<file path="config.mk">
export PLATFORM = asap7
export DESIGN_NAME = id_ex_stage
export DESIGN_NICKNAME = d
export VERILOG_FILES = /design/src/rtl/id_ex_stage.sv
export SDC_FILE = /design/constraint.sdc
export NUM_CORES = 1
export LEC_CHECK = 0
export ABC_AREA = 1
export BUFFER_PORTS_ARGS = -buffer_cell BUFx2_ASAP7_75t_R
export CAP_MARGIN = 20
export CORE_UTILIZATION = 57
export CORNER = TC
export DETAILED_ROUTE_END_ITERATION = 10
export PLACE_DENSITY = 0.95
export SLEW_MARGIN = 20
export SYNTH_ARGS = -nofsm -noshare
export SYNTH_HDL_FRONTEND = slang
export SYNTH_SLANG_ARGS = --single-unit
export TNS_END_PERCENT = 10
</file>
<file path="constraint.sdc">
# times in ps, capacitances in fF
create_clock -name clk -period 530 [get_ports clk]
set_input_delay 132.5 -clock clk [delete_from_list [all_inputs] [get_ports clk]]
set_output_delay 132.5 -clock clk [all_outputs]
set_load 3 [all_outputs]
</file>
<file path="src/rtl/id_ex_stage.sv">
// ID/EX pipeline register with write-back capture bypass, MEM/WB operand forwarding,
// ALU operand selection and load-use hazard detection.
module id_ex_stage #(
    parameter int unsigned XLEN    = 32,
    parameter int unsigned RADDR_W = 5
) (
    input  logic               clk,
    input  logic               reset,
    input  logic               stall,
    input  logic               flush,
    input  logic               id_valid,
    input  logic [XLEN-1:0]    id_pc,
    input  logic [XLEN-1:0]    id_rs1Data,
    input  logic [XLEN-1:0]    id_rs2Data,
    input  logic [XLEN-1:0]    id_immExt,
    input  logic [RADDR_W-1:0] id_rs1Addr,
    input  logic [RADDR_W-1:0] id_rs2Addr,
    input  logic [RADDR_W-1:0] id_rdAddr,
    input  logic [3:0]         id_ALUControl,
    input  logic [1:0]         id_ALUSrcA,
    input  logic               id_ALUSrcB,
    input  logic               id_regWrite,
    input  logic               id_memRead,
    input  logic               mem_regWrite,
    input  logic [RADDR_W-1:0] mem_rdAddr,
    input  logic [XLEN-1:0]    mem_ALUResult,
    input  logic               wb_regWrite,
    input  logic [RADDR_W-1:0] wb_rdAddr,
    input  logic [XLEN-1:0]    wb_result,
    output logic [XLEN-1:0]    srcA,
    output logic [XLEN-1:0]    srcB,
    output logic [3:0]         ALUControl,
    output logic [XLEN-1:0]    ex_storeData,
    output logic               ex_valid,
    output logic               ex_regWrite,
    output logic               ex_memRead,
    output logic [RADDR_W-1:0] ex_rdAddr,
    output logic [XLEN-1:0]    ex_pc,
    output logic [XLEN-1:0]    ex_immExt,
    output logic               loadUseHazard
);

    localparam logic [RADDR_W-1:0] REG_ZERO = RADDR_W'(0);

    logic [XLEN-1:0]    ex_rs1_data;
    logic [XLEN-1:0]    ex_rs2_data;
    logic [RADDR_W-1:0] ex_rs1_addr;
    logic [RADDR_W-1:0] ex_rs2_addr;
    logic [1:0]         ex_alu_src_a;
    logic               ex_alu_src_b;

    logic               wb_cap1;
    logic               wb_cap2;
    logic [XLEN-1:0]    cap_rs1;
    logic [XLEN-1:0]    cap_rs2;

    // A WB write landing this cycle is not yet visible in the regfile read data
    assign wb_cap1 = wb_regWrite && (wb_rdAddr != REG_ZERO) && (wb_rdAddr == id_rs1Addr);
    assign wb_cap2 = wb_regWrite && (wb_rdAddr != REG_ZERO) && (wb_rdAddr == id_rs2Addr);
    assign cap_rs1 = wb_cap1 ? wb_result : id_rs1Data;
    assign cap_rs2 = wb_cap2 ? wb_result : id_rs2Data;

    always_ff @(posedge clk) begin
        if (reset || flush) begin
            ex_valid     <= 1'b0;
            ex_pc        <= '0;
            ex_rs1_data  <= '0;
            ex_rs2_data  <= '0;
            ex_immExt    <= '0;
            ex_rs1_addr  <= '0;
            ex_rs2_addr  <= '0;
            ex_rdAddr    <= '0;
            ALUControl   <= 4'd0;
            ex_alu_src_a <= 2'd0;
            ex_alu_src_b <= 1'b0;
            ex_regWrite  <= 1'b0;
            ex_memRead   <= 1'b0;
        end else if (!stall) begin
            ex_valid     <= id_valid;
            ex_pc        <= id_pc;
            ex_rs1_data  <= cap_rs1;
            ex_rs2_data  <= cap_rs2;
            ex_immExt    <= id_immExt;
            ex_rs1_addr  <= id_rs1Addr;
            ex_rs2_addr  <= id_rs2Addr;
            ex_rdAddr    <= id_rdAddr;
            ALUControl   <= id_ALUControl;
            ex_alu_src_a <= id_ALUSrcA;
            ex_alu_src_b <= id_ALUSrcB;
            ex_regWrite  <= id_regWrite;
            ex_memRead   <= id_memRead;
        end
    end

    logic            mem_hit1;
    logic            mem_hit2;
    logic            wb_hit1;
    logic            wb_hit2;
    logic [XLEN-1:0] fwd1;
    logic [XLEN-1:0] fwd2;

    assign mem_hit1 = mem_regWrite && (mem_rdAddr != REG_ZERO) && (mem_rdAddr == ex_rs1_addr);
    assign mem_hit2 = mem_regWrite && (mem_rdAddr != REG_ZERO) && (mem_rdAddr == ex_rs2_addr);
    assign wb_hit1  = wb_regWrite  && (wb_rdAddr  != REG_ZERO) && (wb_rdAddr  == ex_rs1_addr);
    assign wb_hit2  = wb_regWrite  && (wb_rdAddr  != REG_ZERO) && (wb_rdAddr  == ex_rs2_addr);

    // MEM holds the younger result, so it wins over WB
    always_comb begin
        fwd1 = ex_rs1_data;
        fwd2 = ex_rs2_data;
        if (mem_hit1) begin
            fwd1 = mem_ALUResult;
        end else if (wb_hit1) begin
            fwd1 = wb_result;
        end
        if (mem_hit2) begin
            fwd2 = mem_ALUResult;
        end else if (wb_hit2) begin
            fwd2 = wb_result;
        end
    end

    always_comb begin
        srcA = '0;
        case (ex_alu_src_a)
            2'd0:    srcA = fwd1;
            2'd1:    srcA = ex_pc;
            default: srcA = '0;
        endcase
    end

    assign srcB         = ex_alu_src_b ? ex_immExt : fwd2;
    assign ex_storeData = fwd2;

    assign loadUseHazard = ex_valid && ex_memRead && (ex_rdAddr != REG_ZERO) &&
                           ((ex_rdAddr == id_rs1Addr) || (ex_rdAddr == id_rs2Addr));

endmodule

</file>
==> impl_results.html, run 1 <==
<table>
<tr><th>Metric</th><th>Value</th></tr>
<tr><th colspan="2">Run status</th></tr>
<tr><td>Run status</td><td>completed</td></tr>
<tr><th colspan="2">Floorplanning</th></tr>
<tr><td>Chip width</td><td>around 19 µm</td></tr>
<tr><td>Initial core utilization</td><td>roughly 57%</td></tr>
<tr><td>Area of the die</td><td>344 µm²</td></tr>
<tr><td>Vert. Die Dim</td><td>18.6 µm</td></tr>
<tr><td>Placeable core region</td><td>272 µm²</td></tr>
<tr><td>Count of pins on the block boundary</td><td>406</td></tr>
<tr><td>Number of cell rows</td><td>61</td></tr>
<tr><th colspan="2">Yosys</th></tr>
<tr><td>Combined area of all synthesized cells</td><td>between 150 and 200 µm²</td></tr>
<tr><td>Share of the synthesized area in compound gates (AO/OA/AOI/OAI)</td><td>a little over a third</td></tr>
<tr><td>Adder-cell share of the synthesized area</td><td>0%</td></tr>
<tr><td>Predominant post-synthesis flop cell</td><td>DFFHQNx1</td></tr>
<tr><td>Register bit count reported by yosys</td><td>153</td></tr>
<tr><td>Avg Synthesized Cell Area</td><td>0.117 µm²</td></tr>
<tr><td>Fraction of the yosys area taken by sequential cells</td><td>28.6%</td></tr>
<tr><td>Count of different cell masters after synthesis</td><td>33</td></tr>
<tr><td>Area share of the largest cell type after synthesis</td><td>between 20% and 30%</td></tr>
<tr><td>Number of nets produced by synthesis</td><td>1570</td></tr>
<tr><td>Cell count after synthesis</td><td>roughly 1300</td></tr>
<tr><td>Most common cell in the netlist</td><td>AOI21x1</td></tr>
<tr><td>Post-synth top cells</td><td>227 x AOI21x1, 218 x NAND2x1, 179 x INVx1, 153 x DFFHQNx1</td></tr>
<tr><td>Share of the synthesized netlist area taken by xor and xnor gates</td><td>3.49%</td></tr>
<tr><td>Area contributors post-synth</td><td>DFFHQNx1 29%, AOI21x1 17%, NAND2x1 12%</td></tr>
<tr><td>Post-synthesis share of cell area spent on and, or, nand and nor gates</td><td>20.2%</td></tr>
<tr><td>Combinational family with the most area after synthesis</td><td>compound AO/OA/AOI/OAI gates</td></tr>
<tr><td>Fraction of synthesis flops using an asynchronous set or reset pin</td><td>0%</td></tr>
<tr><td>Ys Warns</td><td>1</td></tr>
<tr><td>Leading area contributor after synthesis</td><td>DFFHQNx1</td></tr>
<tr><th colspan="2">Power and ir drop</th></tr>
<tr><td>Comb pwr share</td><td>25.2%</td></tr>
<tr><td>Total net switching power</td><td>0.000334 W</td></tr>
<tr><td>Relative contribution of sequential cells to total power</td><td>38.2%</td></tr>
<tr><td>Switching share of total power</td><td>between 30% and 40%</td></tr>
<tr><td>Leak</td><td>about 180 nW</td></tr>
<tr><td>Worst IR drop on VDD</td><td>2430 µV</td></tr>
<tr><td>Power per unit of standard cell area</td><td>5050 nW/µm²</td></tr>
<tr><td>Int Power</td><td>0.000639 W</td></tr>
<tr><td>Total Power</td><td>around 0.001 W</td></tr>
<tr><td>Clk pwr share</td><td>36.6%</td></tr>
<tr><th colspan="2">Routing</th></tr>
<tr><td>Routed Wire Length</td><td>4680 µm</td></tr>
<tr><td>Number of violations reported at the end of detailed-routing iteration 0</td><td>251</td></tr>
<tr><td>Total routed wire length on the M2 layer</td><td>1510 µm</td></tr>
<tr><td>WL M4</td><td>approximately 770 µm</td></tr>
<tr><td>DRC errors left</td><td>0</td></tr>
<tr><td>Post-route ant nets</td><td>0</td></tr>
<tr><td>Via total after detailed routing</td><td>13900</td></tr>
<tr><td>Routed length per placed instance</td><td>2.56 µm</td></tr>
<tr><td>Iteration count of the initial detailed-routing pass</td><td>4</td></tr>
<tr><td>WL M3</td><td>2040 µm</td></tr>
<tr><td>Mean number of vias per cell</td><td>7.63</td></tr>
<tr><th colspan="2">CTS</th></tr>
<tr><td>Clock root buffer master</td><td>BUFx4</td></tr>
<tr><td>Latest clock arrival within the worst-skew pair</td><td>86 ps</td></tr>
<tr><td>Num CTS Buffers</td><td>17</td></tr>
<tr><td>Largest buffer count on any clock path</td><td>2</td></tr>
<tr><td>Clock tree from TritonCTS</td><td>built</td></tr>
<tr><td>Post-CTS clock slew at the launch and capture registers of the worst setup and hold paths</td><td>21 ps</td></tr>
<tr><td>Clk sink count</td><td>about 150</td></tr>
<tr><td>H-tree depth</td><td>4</td></tr>
<tr><th colspan="2">Placement</th></tr>
<tr><td>Number of placed instances with taps included</td><td>1786</td></tr>
<tr><td>IO Port Bufs</td><td>roughly 400</td></tr>
<tr><td>Detailed placer's ending HPWL</td><td>3630 µm</td></tr>
<tr><td>Global placement routability congestion</td><td>0.626</td></tr>
<tr><th colspan="2">STA</th></tr>
<tr><td>Remaining max-slew budget at the tightest pin</td><td>29.0%</td></tr>
<tr><td>Total Neg Setup Slack</td><td>0 ps</td></tr>
<tr><td>Fin Clk Skew</td><td>0 ps</td></tr>
<tr><td>Maximum achievable frequency</td><td>1920 MHz</td></tr>
<tr><td>Worst Max-Slew Pin Slew</td><td>~230 ps</td></tr>
<tr><td>Setup repair after global routing missed its margin</td><td>no</td></tr>
<tr><td>Final Cycle Share</td><td>98.4%</td></tr>
<tr><td>Number of slew-limit violations in the final report</td><td>0</td></tr>
<tr><td>Setup-violating endpoint count in the final report</td><td>0</td></tr>
<tr><td>Period minus WS final</td><td>~520 ps</td></tr>
<tr><td>Number of hold-slack violations in the final timing report</td><td>0</td></tr>
<tr><th colspan="2">Worst hold path</th></tr>
<tr><td>Tightest Hold Check Type</td><td>primary input to flop</td></tr>
<tr><th colspan="2">Global route</th></tr>
<tr><td>Vias in the first global route</td><td>12700</td></tr>
<tr><td>Global-route congestion overflow total</td><td>0</td></tr>
<tr><td>Maximum number of pins on one net before global-route repair</td><td>138</td></tr>
<tr><td>Global-route wire length before repair</td><td>~7000 µm</td></tr>
<tr><td>Combined global-route utilization of all metal layers</td><td>approximately 16%</td></tr>
<tr><th colspan="2">Layout</th></tr>
<tr><td>Post-Route Utilization</td><td>between 70 and 80%</td></tr>
<tr><td>Total number of nets in the final design</td><td>a little under 2000</td></tr>
<tr><td>Layout Cells excl Fill</td><td>1825</td></tr>
<tr><td>Reg area</td><td>44.6 µm²</td></tr>
<tr><td>Number of fill cells in the layout</td><td>1238</td></tr>
<tr><td>Share of layout cells above drive strength 1</td><td>37.8%</td></tr>
<tr><td>Antenna Diode Count</td><td>0</td></tr>
<tr><td>Combined area of the multi-input logic cells</td><td>about 94 µm²</td></tr>
<tr><td>Signed area change from the synthesized netlist to the final layout</td><td>23.2%</td></tr>
<tr><th colspan="2">Setup path</th></tr>
<tr><td>Worst path arrival time</td><td>389 ps</td></tr>
<tr><td>Element type at the critical path end</td><td>output pin</td></tr>
<tr><td>Startpoint types</td><td>flop</td></tr>
<tr><td>Startpoint-to-endpoint class of the critical path</td><td>flop to output pin</td></tr>
<tr><td>Critical Path Fanout Max</td><td>20</td></tr>
<tr><td>Required arrival time at the worst endpoint</td><td>398 ps</td></tr>
<tr><th colspan="2">Run</th></tr>
<tr><td>Reported max-cap violation count</td><td>0</td></tr>
</table>
## worst max-delay path, stage by stage (launching register included)
cell	delay, ps
DFFHQNx1	71
XNOR2x2	38
NOR3x1	20
NAND3x2	24
BUFx4f	47
OAI21x1	23
OAI21x1	23
AOI21x1	14
BUFx2	30
## registers in the layout (all words and copies together) (netlist names)
register and count:
ALUControl 4, ex_alu_src_a 2, ex_alu_src_b 1, ex_immExt 32, ex_memRead 1, ex_pc 32, ex_rdAddr 5, ex_regWrite 1
ex_rs1_addr 5, ex_rs1_data 32, ex_rs2_addr 5, ex_rs2_data 32, ex_valid 1
## path summary, 6_finish.rpt
check	startpoint	endpoint	slack [ps]	depth (start not counted)
max	ex_rs2_addr[4]	srcB[11]	8	8
min	id_rs1Data[31]	ex_rs1_data[31]	68	3
max reg2reg	ex_alu_src_b	ex_alu_src_b	361	3
min reg2reg	ex_rs1_data[14]	ex_rs1_data[14]	69	2
## power by group through the flow
stage | clock, W | sequential (W) | combinational [W]
global placement | 0 | 0.000384 | 0.000238
detailed placement | 0 | 0.000384 | 0.000241
floorplan | 0 | 0.000381 | 0.000166
global route | 0.000367 | 0.000372 | 0.000254
finish | 0.000356 | 0.000372 | 0.000245
CTS | 0.000356 | 0.000372 | 0.000242
## per-stage QoR
step	hold slack (ps)	area [µm²]	setup slack, ps
after global placement	67.9	184	18.0
after CTS	66.6	191	3.84
after global routing	64.9	193	0.464
after detailed placement	69.0	184	13.0
after floorplan	66.6	156	72.0
final	67.5	193	8.23
## layout by cell type (no fill, tap or decap), types with 3 or more instances in the layout
cell,n
NOR3x1,3
BUFx6f,14
NOR2x1,41
CKINVDCx10,3
NAND3x1,3
AO22x1,4
INVx1,177
OR3x1,33
BUFx3,18
INVx2,3
NAND2x1,218
XNOR2x2,26
BUFx24,3
OA211x2,89
OAI21x1,96
DFFHQNx1,152
AOI21x1,227
INVx8,4
AND3x1,3
BUFx2,404
AO21x1,96
OR2x2,32
XOR2x2,8
BUFx10,16
## per-layer routing
layer	vias up	share of wire (%)	global-route usage (%)
M1	5100	-	-
M2	7152	32	35.6
M3	1346	44	29.2
M4	326	16	7.74
M5	0	7.6	6.88
M6	0	0	0
M7	-	0	0
## repair_timing
item / 4_1_cts / 5_1_grt
hold buffers: 0 / 0
setup endpoints to repair: 0 / 41
setup buffers: 0 / 4
resized for setup: 0 / 6
## area by class of cell
type                            instances  area share, %
Multi-Input combinational cell        894           49.0
Sequential cell                       153           23.2
Timing Repair Buffer                  443           18.2
Inverter                              181           4.15
Clock buffer                           18           1.98
Tap cell                              122           1.85
Clock inverter                         14           1.70
## kinds of logic after synthesis
logic type                after synthesis
and+or+nand+nor                       346
xor gates and xnor gates               34
AOI/OAI and AO/OA                     514
DFF                                   153
buffers and inverters                 290
(Power assumes the default switching activity.)
==> run 2, diff against run 1 <==
--- a/config.mk
+++ b/config.mk
@@ -8,10 +8,10 @@
 export ABC_AREA = 1
 export BUFFER_PORTS_ARGS = -buffer_cell BUFx2_ASAP7_75t_R
 export CAP_MARGIN = 20
-export CORE_UTILIZATION = 57
+export CORE_UTILIZATION = 53
 export CORNER = TC
 export DETAILED_ROUTE_END_ITERATION = 10
-export PLACE_DENSITY = 0.95
+export PLACE_DENSITY = 0.93
 export SLEW_MARGIN = 20
 export SYNTH_ARGS = -nofsm -noshare
 export SYNTH_HDL_FRONTEND = slang
==> constraint.sdc (replaced) <==
# times in ps, capacitances in fF
create_clock -name clk -period 515 [get_ports clk]
set_input_delay 128.75 -clock clk [delete_from_list [all_inputs] [get_ports clk]]
set_output_delay 128.75 -clock clk [all_outputs]
set_load 3 [all_outputs]
==> run 2 against run 1 <==
Non-clock buffer count increased by 4. Clock skew unchanged. Core utilization down 4.5 points. Critical path depth increased by 2. Final area rose by 0.21%. Die area is 6.7% higher. First-iteration DRC count grew 4.4%. Largest power group unchanged. Highest routed layer is now M7.
==> impl_results.html, run 2 (synthesized netlist as in run 1, its figures left out) <==
<table>
<tr><th>Metric</th><th>Value</th></tr>
<tr><th colspan="2">Global route</th></tr>
<tr><td>Vias in the first global route</td><td>12700 (-0.29%)</td></tr>
<tr><td>Maximum number of pins on one net before global-route repair</td><td>136 (-1.4%)</td></tr>
<tr><td>Global-route wire length before repair</td><td>6920 µm (-0.55%)</td></tr>
<tr><td>Global-route congestion overflow total</td><td>0 (unchanged)</td></tr>
<tr><td>Combined global-route utilization of all metal layers</td><td>15.0% (-0.98 points)</td></tr>
<tr><th colspan="2">Placement</th></tr>
<tr><td>Detailed placer's ending HPWL</td><td>3670 µm (+1.1%)</td></tr>
<tr><td>IO Port Bufs</td><td>405 (unchanged)</td></tr>
<tr><td>Area post-placement</td><td>184 µm² (+0.30%)</td></tr>
<tr><td>Number of placed instances with taps included</td><td>1795 (+0.50%)</td></tr>
<tr><td>Global placement routability congestion</td><td>0.642 (+2.6%)</td></tr>
<tr><th colspan="2">STA</th></tr>
<tr><td>Post-route worst hold slack</td><td>61.9 ps (-5.67 ps)</td></tr>
<tr><td>Remaining max-slew budget at the tightest pin</td><td>27.7% (-1.2 points)</td></tr>
<tr><td>Period minus WS final</td><td>514 ps</td></tr>
<tr><td>Number of slew-limit violations in the final report</td><td>0 (unchanged)</td></tr>
<tr><td>Worst Max-Slew Pin Slew</td><td>231 ps (+3.98 ps)</td></tr>
<tr><td>Fin Clk Skew</td><td>0 ps (unchanged)</td></tr>
<tr><td>Setup repair after global routing missed its margin</td><td>yes</td></tr>
<tr><td>Setup-violating endpoint count in the final report</td><td>0 (unchanged)</td></tr>
<tr><td>Final Cycle Share</td><td>about 100%</td></tr>
<tr><td>Number of hold-slack violations in the final timing report</td><td>0 (unchanged)</td></tr>
<tr><td>Maximum achievable frequency</td><td>1950 MHz</td></tr>
<tr><th colspan="2">Setup path</th></tr>
<tr><td>R2R Path Start</td><td>ex_alu_src_b</td></tr>
<tr><td>Element type at the critical path end</td><td>output pin</td></tr>
<tr><td>Worst path arrival time</td><td>385 ps (-4 ps)</td></tr>
<tr><td>Worst reg-to-reg setup slack</td><td>344 ps (-17 ps)</td></tr>
<tr><td>Startpoint types</td><td>primary input</td></tr>
<tr><td>R2R Path End</td><td>ex_alu_src_b</td></tr>
<tr><td>Required arrival time at the worst endpoint</td><td>386 ps (-11 ps)</td></tr>
<tr><td>Depth of the worst register-to-register path</td><td>3 (unchanged)</td></tr>
<tr><td>Startpoint-to-endpoint class of the critical path</td><td>primary input to output pin</td></tr>
<tr><td>Critical Path Fanout Max</td><td>20 (unchanged)</td></tr>
<tr><th colspan="2">Routing</th></tr>
<tr><td>DRC errors left</td><td>0 (unchanged)</td></tr>
<tr><td>Routed length per placed instance</td><td>2.60 µm (+1.2%)</td></tr>
<tr><td>Via total after detailed routing</td><td>14000 (+0.24%)</td></tr>
<tr><td>Mean number of vias per cell</td><td>7.61 (-0.20%)</td></tr>
<tr><td>Iteration count of the initial detailed-routing pass</td><td>4 (unchanged)</td></tr>
<tr><td>Total routed wire length on the M2 layer</td><td>1520 µm (+0.59%)</td></tr>
<tr><td>Number of violations reported at the end of detailed-routing iteration 0</td><td>262 (+4.4%)</td></tr>
<tr><td>WL M3</td><td>2080 µm (+2.0%)</td></tr>
<tr><td>WL M4</td><td>778 µm (+0.91%)</td></tr>
<tr><td>Routed Wire Length</td><td>4760 µm (+1.7%)</td></tr>
<tr><td>Post-route ant nets</td><td>0 (unchanged)</td></tr>
<tr><th colspan="2">Layout</th></tr>
<tr><td>Signed area change from the synthesized netlist to the final layout</td><td>23.5%</td></tr>
<tr><td>Cell area after layout</td><td>193 µm² (+0.21%)</td></tr>
<tr><td>Number of fill cells in the layout</td><td>1352 (+9.2%)</td></tr>
<tr><td>Most used cells in the layout excluding fill and tap cells</td><td>372 x BUFx2, 227 x AOI21x1, 217 x NAND2x1</td></tr>
<tr><td>Antenna Diode Count</td><td>0 (unchanged)</td></tr>
<tr><td>Share of layout cells above drive strength 1</td><td>38.0% (+0.20 points)</td></tr>
<tr><td>Most common cell after layout, fill and taps aside</td><td>BUFx2</td></tr>
<tr><td>Layout Cells excl Fill</td><td>1833 (+0.44%)</td></tr>
<tr><td>Total number of nets in the final design</td><td>1927 (+0.21%)</td></tr>
<tr><th colspan="2">Floorplanning</th></tr>
<tr><td>Number of cell rows</td><td>63 (+3.3%)</td></tr>
<tr><td>Count of pins on the block boundary</td><td>406 (unchanged)</td></tr>
<tr><td>Placeable core region</td><td>291 µm² (+7.0%)</td></tr>
<tr><td>Initial core utilization</td><td>53.7% (-3.8 points)</td></tr>
<tr><td>Chip width</td><td>19.2 µm (+3.3%)</td></tr>
<tr><td>Vert. Die Dim</td><td>19.2 µm (+3.3%)</td></tr>
<tr><td>Area of the die</td><td>367 µm² (+6.7%)</td></tr>
<tr><th colspan="2">CTS</th></tr>
<tr><td>Largest buffer count on any clock path</td><td>2 (unchanged)</td></tr>
<tr><td>Post-CTS clock slew at the launch and capture registers of the worst setup and hold paths</td><td>21 ps (about the same)</td></tr>
<tr><td>Num CTS Buffers</td><td>17 (unchanged)</td></tr>
<tr><td>Clock root buffer master</td><td>BUFx4</td></tr>
<tr><td>H-tree depth</td><td>4 (unchanged)</td></tr>
<tr><td>Clk sink count</td><td>153 (unchanged)</td></tr>
<tr><td>Latest clock arrival within the worst-skew pair</td><td>88 ps (+3 ps)</td></tr>
<tr><td>Clock tree from TritonCTS</td><td>built</td></tr>
<tr><th colspan="2">Worst hold path</th></tr>
<tr><td>Tightest Hold Check Type</td><td>primary input to flop</td></tr>
<tr><td>Startpoint of the most critical hold path</td><td>id_rs2Data[14]</td></tr>
<tr><td>Cell depth of the worst min-delay path</td><td>3 (unchanged)</td></tr>
<tr><td>Destination of the worst hold path</td><td>ex_rs2_data[14]</td></tr>
<tr><th colspan="2">Power and ir drop</th></tr>
<tr><td>Total Power</td><td>0.00101 W (+3.5%)</td></tr>
<tr><td>Power per unit of standard cell area</td><td>5220 nW/µm² (+3.3%)</td></tr>
<tr><td>Leak</td><td>184 nW (+2.4%)</td></tr>
<tr><td>Worst IR drop on VDD</td><td>2740 µV (+13%)</td></tr>
<tr><th colspan="2">Run</th></tr>
<tr><td>Reported max-cap violation count</td><td>0 (unchanged)</td></tr>
<tr><th colspan="2">Run status</th></tr>
<tr><td>Run status</td><td>completed</td></tr>
</table>
[run 2: layout make-up]
type	instances	area (µm²)	share of cell area [%]
repair buffers	447	36.3	18.8
inverters	181	7.99	4.14
multi-input cells	894	94.3	48.9
well taps	126	3.67	1.90
clock buffers	23	4.94	2.56
flip-flops and latches	153	44.6	23.1
clock inverters	9	1.09	0.567
[run 2: what timing repair did]
action / in CTS / in global routing
setup buffers: 0 / 3
endpoints found under the setup margin: 0 / 76
resized for setup: 0 / 57
hold buffers: 0 / 0
[run 2: report_power, final]
part | switching (W) | internal [W]
registers | 0.0000139 | 0.000369
clock network | 0.000157 | 0.000211
logic | 0.000143 | 0.000113
total | 0.000314 | 0.000693
[run 2: worst max-delay path by stage]
| stage | endpoint | slack [ps] | startpoint | cells past startpoint |
|---|---|---|---|---|
| 2_1_floorplan | srcA[10] | 65 | wb_rdAddr[1] | 9 |
| 3_3_place_gp | srcB[20] | 19 | wb_rdAddr[1] | 8 |
| 3_5_place_dp | srcB[20] | 13 | wb_rdAddr[1] | 8 |
| 4_1_cts | srcB[24] | 0.7 | ex_rs2_addr[1] | 9 |
| 5_1_grt | srcB[23] | -6 | ex_rs2_addr[1] | 9 |
| 6_report | srcA[18] | 1 | wb_rdAddr[1] | 10 |
[run 2: per-layer routing]
layer | GRT usage [%] | part of all wire, %
M3 | 27.4 | 44
M7 | 0.277 | 0.21
M6 | 0 | 0
M2 | 33.0 | 32
M5 | 6.50 | 7.7
M4 | 7.14 | 16
[run 2: per-stage QoR]
| stage | utilization [%] | setup TNS, ps | worst slack [ps] |
|---|---|---|---|
| global route | 66.3 | -113 | -5.57 |
| global placement | 63.3 | 0 | 18.8 |
| floorplan | - | 0 | 64.5 |
| detailed placement | 63.3 | 0 | 13.4 |
| finish | 66.3 | 0 | 1.25 |
| CTS | 65.4 | 0 | 0.710 |
[run 2: worst max-delay path: stages]
cell,delay [ps]
BUFx2,29
XNOR2x2,43
NOR2x1,17
AND2x2,23
NAND3x1,15
BUFx10,34
NAND2x1,22
AOI21x1,13
OAI21x1,15
BUFx2,26
